### src/rtl/bcd_scan_counter.sv
// Multi-digit BCD up/down counter with a time-multiplexed digit scanner
// feeding a BCD-to-7-segment decoder one digit at a time.
module bcd_scan_counter #(
  parameter int unsigned DIGITS   = 4,
  parameter int unsigned SCAN_DIV = 4
) (
  input  logic                clk,
  input  logic                rst_n,
  input  logic                en,
  input  logic                up,
  input  logic                load,
  input  logic [4*DIGITS-1:0] load_val,
  output logic [4*DIGITS-1:0] count,
  output logic                wrap,
  output logic [3:0]          bcd_out,
  output logic [DIGITS-1:0]   digit_sel
);

  localparam int unsigned W     = 4 * DIGITS;
  localparam int unsigned DIV_W = (SCAN_DIV > 1) ? $clog2(SCAN_DIV) : 1;
  localparam int unsigned IDX_W = (DIGITS > 1) ? $clog2(DIGITS) : 1;

  logic [W-1:0]      load_clean;
  logic [W-1:0]      stepped;
  logic              ripple;
  logic [W-1:0]      count_next;
  logic              wrap_next;

  logic [DIV_W-1:0]  div;
  logic [DIV_W-1:0]  div_next;
  logic              div_last;
  logic [IDX_W-1:0]  idx;
  logic [IDX_W-1:0]  idx_next;
  logic [DIGITS-1:0] sel_next;

  // Count path: sanitised load value and one BCD step with ripple carry/borrow.
  always_comb begin
    // NOTE: every always_comb output gets a default before any branch so no
    // path leaves it unassigned, which would otherwise infer a latch.
    load_clean = '0;
    stepped    = count;
    ripple     = 1'b1;
    for (int i = 0; i < int'(DIGITS); i++) begin
      load_clean[4*i +: 4] = (load_val[4*i +: 4] > 4'd9) ? 4'd0 : load_val[4*i +: 4];
      if (ripple) begin
        if (up) begin
          if (count[4*i +: 4] >= 4'd9) begin
            stepped[4*i +: 4] = 4'd0;
          end else begin
            stepped[4*i +: 4] = count[4*i +: 4] + 4'd1;
            ripple            = 1'b0;
          end
        end else begin
          if (count[4*i +: 4] == 4'd0) begin
            stepped[4*i +: 4] = 4'd9;
          end else begin
            stepped[4*i +: 4] = count[4*i +: 4] - 4'd1;
            ripple            = 1'b0;
          end
        end
      end
    end
  end

  // ripple survives the top digit only when every digit wrapped.
  always_comb begin
    count_next = count;
    wrap_next  = 1'b0;
    if (load) begin
      count_next = load_clean;
    end else if (en) begin
      count_next = stepped;
      wrap_next  = ripple;
    end
  end

  // Scanner: free-running divider advancing the digit index.
  always_comb begin
    div_last = (div == DIV_W'(SCAN_DIV - 1));
    div_next = div_last ? '0 : div + DIV_W'(1);
    idx_next = idx;
    if (div_last) begin
      idx_next = (idx == IDX_W'(DIGITS - 1)) ? '0 : idx + IDX_W'(1);
    end
    sel_next = '0;
    for (int i = 0; i < int'(DIGITS); i++) begin
      if (idx_next == IDX_W'(i)) sel_next[i] = 1'b1;
    end
  end

  always_ff @(posedge clk) begin
    // NOTE: registers use non-blocking assignments so every flop samples the
    // pre-edge values, independent of statement order.
    if (!rst_n) begin
      count     <= '0;
      wrap      <= 1'b0;
      div       <= '0;
      idx       <= '0;
      digit_sel <= DIGITS'(1);
    end else begin
      count     <= count_next;
      wrap      <= wrap_next;
      div       <= div_next;
      idx       <= idx_next;
      digit_sel <= sel_next;
    end
  end

  // Digit mux straight off the count register, so bcd_out tracks count in the same cycle.
  always_comb begin
    bcd_out = 4'd0;
    for (int i = 0; i < int'(DIGITS); i++) begin
      if (idx == IDX_W'(i)) bcd_out = count[4*i +: 4];
    end
  end

endmodule

### config.mk
export PLATFORM = ihp-sg13g2
export DESIGN_NAME = bcd_scan_counter
export DESIGN_NICKNAME = d
export VERILOG_FILES = /design/src/rtl/bcd_scan_counter.sv
export SDC_FILE = /design/constraint.sdc
export NUM_CORES = 1
export LEC_CHECK = 0
export BUFFER_PORTS_ARGS = -buffer_cell sg13g2_buf_2
export CAP_MARGIN = 20
export CORE_ASPECT_RATIO = 0.5
export CORE_MARGIN = 20
export CORE_UTILIZATION = 25
export DETAILED_ROUTE_END_ITERATION = 8
export PLACE_DENSITY_LB_ADDON = 0.08
export SLEW_MARGIN = 0
export SYNTH_ARGS = -nofsm -noshare
export SYNTH_HDL_FRONTEND = slang
export SYNTH_SLANG_ARGS = --single-unit
### constraint.sdc
create_clock -name clk -period 1.3 [get_ports clk]
set_input_delay 0.065 -clock clk [delete_from_list [all_inputs] [get_ports clk]]
set_output_delay 0.065 -clock clk [all_outputs]
set_load 0.005 [all_outputs]
==> reports/results.ini, run 1 <==
[setup_path]
slowest_delay_ps=230
crit_chain=nor4_2 -> nand2_1 -> a221oi_1 -> buf_2 -> mux2_1 -> o21ai_1
cp_max_fo=5
crit_path_start_kind=register
crit_family=simple AND/OR/NAND/NOR gates
cp-end-kind=register
path_class=register to register
slowest_stage=dfrbpq_1
critPathArrivalTime_ps=1240
cp.buffers_inverters=1
crit_required_ps=1310

[placed_design]
hpwl_um=8080
numPortBuffers=45
gp_congestion=0.493
dp_slack_ps=39.2
post_dp_cell_area_mm2=0.00438
dp_cells=354

[synthesis]
yosysTopAreaCell=dfrbpq_1
synth_cell_types=35
ys.flop_type=dfrbpq_1
synth_cells=270
synth_top_cell_area_share_pct=32.8
ys_seq_area_share_pct=32.8
syn-cell-area_mm2=0.00374
ys_top_cells_by_area=dfrbpq_1 (33%), o21ai_1 (6.1%), nor2_1 (4.7%), a21oi_1 (4.4%), mux2_1 (4.4%)
ys_ff_latch=25
syn_area_per_cell_um2=13.8
ys_warn_count=1
yosys-top-cells-count=dfrbpq_1 (25), o21ai_1 (25), nor2_1 (24)

[floorplan]
fp.dieW_um=213
dieArea_mm2=0.0269
core-area_mm2=0.0143
start_util_pct=26.1
taps=0
die_y_um=126
rows=22
ios=46

[clock_network]
cts_tree=built
cts_resized=0
cts.sinks=25
path_clk_slew_ps=30
root_buffer=buf_8
cts_buffers=5
clkLatencyLatePin_ps=150
postCtsHoldBufs=0
htree_levels=2
clockBufferDepth=2
cts_setup_buffers=0

[grt]
grt_antenna_before_repair=0
track_usage_pct=4.97
grt_start_max_net_pins=9
grt_pass1_vias=2298
grt_pass1_wl_um=15400
overflow=0

[timing]
worst_slew_pin_slew_ps=269
setup_ws_ps=71.3
holdWs_ps=102
timing.final.crit_period_ps=1230
fin_worst_skew_ps=3.91
relSlewSlack_pct=89.3
fmax_mhz=814
rsz0062_at_grt=no
setup_violations=0
slew_viol_final=0
hold_violations=0
fanout_violations=0
fin_crit_sh_pct=94.5
setup-tns-final_ps=0

[min_path]
hold_class=input port to register

[layout]
fin_cells=362
layout-area-overhead-vs-synth_pct=21.5
drive_above_1_share_pct=17.7
multi_input_area_mm2=0.00223
utilization_pct=31.7
antenna_cells=0
fillers=1017
seq_area_mm2=0.00122
fin_area_mm2=0.00454
nNetsFinal=382

[drt]
firstDrtPassIters=4
post_drt_wl_per_cell_um=27.5
ant_nets=0
dr.first_iter.drc_count=76
drc=0
dr_total_vias=2149
via_per_inst=5.94
routed_wl_um=9970

[power]
p_per_area_mw_per_mm2=440
finalPower_mw=1.99
p_leak_nw=619
peakVddDrop_v=0.0101

[run_status]
status=finished, final reports clean

[run]
maxCapViolCount=0

[registers in the layout, indices dropped and copies added (netlist names)]
signal	flops
count	16
wrap	1
idx	2
digit_sel	4
div	2
[power breakdown]
| group | internal, mW | switching, mW |
|---|---|---|
| Clock | 0.291 | 0.209 |
| Sequential | 1.09 | 0.0281 |
| Combinational | 0.168 | 0.211 |
[logic make-up after synthesis]
| kind of cell | Yosys count | synth area share [%] |
|---|---|---|
| buffers and inverters | 37 | 7.63 |
| and+or+nand+nor | 123 | 30.2 |
| muxes | 14 | 8.99 |
| DFF | 25 | 32.8 |
| other | 1 | 0.194 |
| xor gates and xnor gates | 7 | 2.72 |
| AOI/OAI and AO/OA | 63 | 17.5 |
[cell usage in the layout, fill, tap and decap left out, types with 5 or more instances in the layout]
master	Yosys	final
a21oi_1	18	18
a221oi_1	11	11
a22oi_1	6	6
and2_1	8	7
buf_1	13	29
buf_2	4	51
buf_8	2	5
dfrbpq_1	25	25
inv_1	17	20
mux2_1	9	9
nand2_1	17	16
nand2b_1	11	11
nand3_1	12	12
nor2_1	24	24
nor2b_1	9	9
nor3_1	16	15
nor4_1	5	5
o21ai_1	25	25
tiehi	1	25
[path summary, 6_finish.rpt]
path | from | to | slack [ps] | cells past startpoint
min | load_val[14] | count[14]$_SDFFE_PN0P_ | 100 | 3
max | count[0]$_SDFFE_PN0P_ | count[12]$_SDFFE_PN0P_ | 70 | 6
min reg2reg | div[0]$_SDFF_PP0_ | div[0]$_SDFF_PP0_ | 300 | 1
max reg2reg | count[0]$_SDFFE_PN0P_ | count[12]$_SDFFE_PN0P_ | 70 | 6
[area by class of cell]
class                           instances  share of cell area (%)
Timing Repair Buffer                   80                    14.8
Tie cell                               25                    4.00
Sequential cell                        25                    27.0
Clock buffer                            5                    2.60
Inverter                               17                    2.04
Multi-Input combinational cell        207                    49.2
Clock inverter                          3                   0.360
[worst register-to-register path, stage by stage (launching register included)]
cell	delay [ps]
dfrbpq_1	230
nor4_2	180
nand2_1	80
a221oi_1	190
buf_2	160
mux2_1	170
o21ai_1	70
[per-layer routing]
metal | vias up | GRT usage (%) | routed length (µm)
Metal5 | - | 0 | 0
Metal4 | 0 | 0 | 68
Metal3 | 19 | 8.95 | 5020
Metal2 | 988 | 11.2 | 4880
Metal1 | 1142 | - | -
No activity file was read; power rests on OpenSTA's default activity.
==> run 2: changes to the inputs <==
SETUP_SLACK_MARGIN = 0.1   (was unset)
==> run 2 against run 1 <==
Power is 1.2% higher. Sequential cell count unchanged. Sequential share of layout area decreased by 0.46 points. Via count up 1.3%.
==> reports/results.ini, run 2 (synthesis gave the netlist of run 1 again) <==
[run_status]
status=finished, final reports clean

[grt]
overflow=0
grt_pass1_wl_um=15400
grt_pass1_vias=2291
grt_start_max_net_pins=9
track_usage_pct=4.98
grt_antenna_before_repair=0

[clock_network]
clkLatencyLatePin_ps=150
htree_levels=2
postCtsHoldBufs=0
cts.sinks=25
path_clk_slew_ps=30
cts_buffers=5
clockBufferDepth=2
cts_tree=built
root_buffer=buf_8

[setup_path]
crit_path_start=count[5]$_SDFFE_PN0P_
critPathArrivalTime_ps=1230
crit_required_ps=1310
reg2reg_depth=6
crit_path_start_kind=register
cp-end-kind=register
cp_max_fo=5
path_class=register to register
rr_startpoint=count[5]$_SDFFE_PN0P_

[layout]
antenna_cells=0
largest-register=count
drive_above_1_share_pct=21.7
fin_cells=368
nNetsFinal=388
seq_area_mm2=0.00124
largest_reg_flops=16
layout_common_cells=buf_2 (53), buf_1 (31), o21ai_1 (25), tiehi (25), nor2_1 (23)
fillers=1012
layout-area-overhead-vs-synth_pct=24.7
layout_commonest_cell=buf_2
reg_top3=count: 16 flops, digit_sel: 4 flops
multi_input_area_mm2=0.00227

[floorplan]
core-area_mm2=0.0143
taps=0
start_util_pct=26.1
dieArea_mm2=0.0269
fp.dieW_um=213
die_y_um=126
rows=22
ios=46

[timing]
rsz0062_at_grt=yes
fin_worst_skew_ps=4.48
timing.final.crit_period_ps=1220
slew_viol_final=0
fanout_violations=0
fmax_mhz=821
fin_crit_sh_pct=93.7
setup_violations=0
relSlewSlack_pct=89.4
setup-tns-final_ps=0
hold_violations=0
setup_ws_ps=82.1
worst_slew_pin_slew_ps=266

[placed_design]
gp_congestion=0.493
hpwl_um=8080
numPortBuffers=45
dp_cells=354
dp_slack_ps=39.2

[drt]
via_per_inst=5.92
routed_wl_um=10100
dr.first_iter.drc_count=77
firstDrtPassIters=4
ant_nets=0
drc=0
post_drt_wl_per_cell_um=27.5
dr_total_vias=2178

[min_path]
hold_depth=3
min-delay-start=load_val[14]
hold_class=input port to register

[power]
p_leak_nw=613
p_per_area_mw_per_mm2=433
peakVddDrop_v=0.0113

[run]
maxCapViolCount=0

[run 2: cell types whose count changed in the layout (fill, tap and decap cells not counted)]
cell	before	now
buf_8	5	6
buf_2	51	53
dfrbpq_2	0	6
buf_1	29	31
nor2_1	24	23
nor4_1	5	3
a21oi_1	18	17
buf_4	0	1
dfrbpq_1	25	19
nor2b_2	0	2
a21oi_2	0	1
nor4_2	1	3
nor2_2	0	1
nor2b_1	9	7
[run 2: critical path: stages, from the launching register on]
cell      delay [ps]
dfrbpq_1         180
nor3_2           170
nand4_1          130
a221oi_1         200
buf_2            160
mux2_1           170
o21ai_1           70
[run 2: final timing paths]
path,endpoint,slack [ps]
max,count[12]$_SDFFE_PN0P_,80
min reg2reg,div[0]$_SDFF_PP0_,300
max reg2reg,count[12]$_SDFFE_PN0P_,80
min,count[14]$_SDFFE_PN0P_,100
[run 2: per-stage QoR]
stage | hold slack [ps] | power, mW | cell area (µm²) | util, %
5_1_grt | 107 | 2.11 | 4660 | 32.5
3_5_place_dp | 250 | 1.50 | 4380 | 30.6
4_1_cts | 91.8 | 2.02 | 4550 | 31.8
2_1_floorplan | 151 | 1.36 | 3910 | -
3_3_place_gp | 260 | 1.50 | 4380 | 30.6
6_report | 102 | 2.02 | 4660 | 32.5
[run 2: layout make-up]
cell class,count,area share [%]
multi-input combinational,207,48.7
sequential,25,26.5
timing repair buffer,86,16.0
tie,25,3.90
clock buffer,5,2.53
inverter,17,1.99
clock inverter,3,0.351
[run 2: metal layers]
metal   vias to the layer above  GRT usage [%]  wire [µm]
Metal5                        -              0          0
Metal4                        0              0         85
Metal3                       18           8.92       5010
Metal2                     1006           11.3       5040
Metal1                     1154              -          -
[run 2: timing repair]
item,in CTS,in global routing
pin swaps,4,6
setup buffers,2,4
setup endpoints to repair,7,13
endpoints found under the hold margin,0,0
gates resized for setup,7,19
[run 2: where the power goes]
| group | switching (mW) | internal [mW] | total [mW] |
|---|---|---|---|
| Combinational | 0.218 | 0.181 | 0.399 |
| Sequential | 0.0288 | 1.09 | 1.12 |
| Clock | 0.209 | 0.291 | 0.501 |
==> run 3: changes to the inputs <==
RECOVER_POWER = 100   (was unset)
TNS_END_PERCENT = 100   (was unset)
==> run 3 against run 2 <==
Sequential cell count unchanged. Sequential power about the same. Setup slack got worse by 2.6 ps. Sequential share of layout area grew 0.26 points. Count of clock-buffer cells in the layout is the same. Critical endpoint is now count[11]$_SDFFE_PN0P_. Largest cell class unchanged.
==> reports/results.ini, run 3 (synthesis gave the netlist of run 1 again) <==
[run_status]
status=finished, final reports clean

[timing]
fin_worst_skew_ps=4.20
rsz0062_at_grt=yes
worst_slew_pin_slew_ps=266
hold_violations=0
fmax_mhz=819
slew_viol_final=0
fanout_violations=0
relSlewSlack_pct=89.4
fin_crit_sh_pct=93.9
setup_violations=0
timing.final.crit_period_ps=1220
setup-tns-final_ps=0

[placed_design]
dp_cells=354
hpwl_um=8080
gp_congestion=0.493
numPortBuffers=45

[clock_network]
cts_tree=built
root_buffer=buf_8
path_clk_slew_ps=30
cts_buffers=5
htree_levels=2
cts.sinks=25
clkLatencyLatePin_ps=150
clockBufferDepth=2

[layout]
nNetsFinal=388
layout_commonest_cell=buf_1
fin_cells=368
largest_reg_flops=16
drive_above_1_share_pct=12.8
layout_common_cells=buf_1 (57), buf_2 (28), o21ai_1 (25), tiehi (25)
antenna_cells=0
largest-register=count
reg_top3=count: 16 flops, digit_sel: 4 flops
layout-area-overhead-vs-synth_pct=22.7

[floorplan]
taps=0
core-area_mm2=0.0143
rows=22
start_util_pct=26.1
ios=46
die_y_um=126
fp.dieW_um=213
dieArea_mm2=0.0269

[drt]
post_drt_wl_per_cell_um=27.4
via_per_inst=5.91
dr_total_vias=2176
drc=0
ant_nets=0
dr.first_iter.drc_count=89
routed_wl_um=10100
firstDrtPassIters=4

[power]
peakVddDrop_v=0.0105
p_per_area_mw_per_mm2=436
p_leak_nw=615

[setup_path]
crit_path_start_kind=register
reg2reg_depth=6
rrSetupSlack_ps=80
worstReg2RegEnd=count[11]$_SDFFE_PN0P_
slowest_delay_ps=220
cp-end-kind=register
cp_max_fo=5
rr_startpoint=count[1]$_SDFFE_PN0P_
critPathArrivalTime_ps=1230
slowest_stage=dfrbpq_1
crit_required_ps=1310
path_class=register to register
crit_chain=nor3_1 -> mux2_2 -> and3_1 -> buf_1 -> mux2_1 -> o21ai_1

[grt]
use_metal4_pct=0
grt_pass1_wl_um=15400
track_usage_pct=4.98
grt-busiest-layer=Metal2
use_metal2_pct=11.3
grt_start_max_net_pins=9
use_metal3_pct=8.92
grt_antenna_before_repair=0
overflow=0
grt_pass1_vias=2291

[min_path]
min_to=count[14]$_SDFFE_PN0P_
min-delay-start=load_val[14]
hold_class=input port to register
hold_depth=3

[run]
maxCapViolCount=0

run 3: changes by cell type in the layout (fill, tap and decap cells not counted):
| cell | change |
|---|---|
| and3_2 | -1 |
| buf_1 | +26 |
| nor3_2 | -1 |
| dfrbpq_2 | -4 |
| buf_2 | -25 |
| buf_4 | -1 |
| and3_1 | +1 |
| nor3_1 | +1 |
| dfrbpq_1 | +4 |
| a21oi_1 | +1 |
| a21oi_2 | -1 |
run 3: worst max-delay path: cells and delay by family, from the launching register on:
family                 cells  cell delay, ps
buffers and inverters      1             100
AO/OA/AOI/OAI              1              70
AND/OR/NAND/NOR            2             360
multiplexers               2             330
flip-flops                 1             220
run 3: what timing repair did:
item / 4_1_cts / 5_1_grt
hold buffers: 0 / 0
setup buffers: 2 / 4
pin swaps: 4 / 6
endpoints found under the setup margin: 7 / 13
resized for setup: 7 / 19
gates cloned: 0 / 0
run 3: final cells by class:
class,count,area [µm²]
fill,1020,9750
clock buffer,5,118
timing repair buffer,86,691
inverter,17,92.5
tie,25,181
clock inverter,3,16.3
sequential,25,1230
multi-input combinational,207,2260
run 3: power breakdown:
group | internal (mW) | total (mW) | switching (mW)
clock network | 0.291 | 0.500 | 0.208
logic | 0.170 | 0.386 | 0.216
registers | 1.09 | 1.11 | 0.0279
run 3: worst max path at each step:
stage                                       from                endpoint  slack, ps  cells after the start
final                      count[1]$_SDFFE_PN0P_  count[11]$_SDFFE_PN0P_         80                      6
after global routing       count[6]$_SDFFE_PN0P_  count[12]$_SDFFE_PN0P_          9                      6
after CTS                  count[5]$_SDFFE_PN0P_  count[12]$_SDFFE_PN0P_         80                      6
after detailed placement   count[7]$_SDFFE_PN0P_  count[12]$_SDFFE_PN0P_         40                      6
after global placement    count[10]$_SDFFE_PN0P_  count[13]$_SDFFE_PN0P_         80                      6
after floorplan            count[5]$_SDFFE_PN0P_  count[14]$_SDFFE_PN0P_        140                      7
run 3: routing by layer:
metal	vias to the layer above	wire length (µm)
Metal5	-	0
Metal4	0	89
Metal3	20	5030
Metal2	1003	4970
Metal1	1153	-
run 3: through the flow:
| stage | hold slack [ps] | worst slack, ps | instance area [µm²] | util [%] | total power, mW |
|---|---|---|---|---|---|
| finish | 102 | 79.5 | 4580 | 32.0 | 2.00 |
| detailed placement | 250 | 39.2 | 4380 | 30.6 | 1.50 |
| floorplan | 151 | 145 | 3910 | - | 1.36 |
| global route | 107 | 9.16 | 4580 | 32.0 | 2.09 |
| global placement | 260 | 78.2 | 4380 | 30.6 | 1.50 |
| CTS | 91.8 | 83.5 | 4550 | 31.8 | 2.02 |
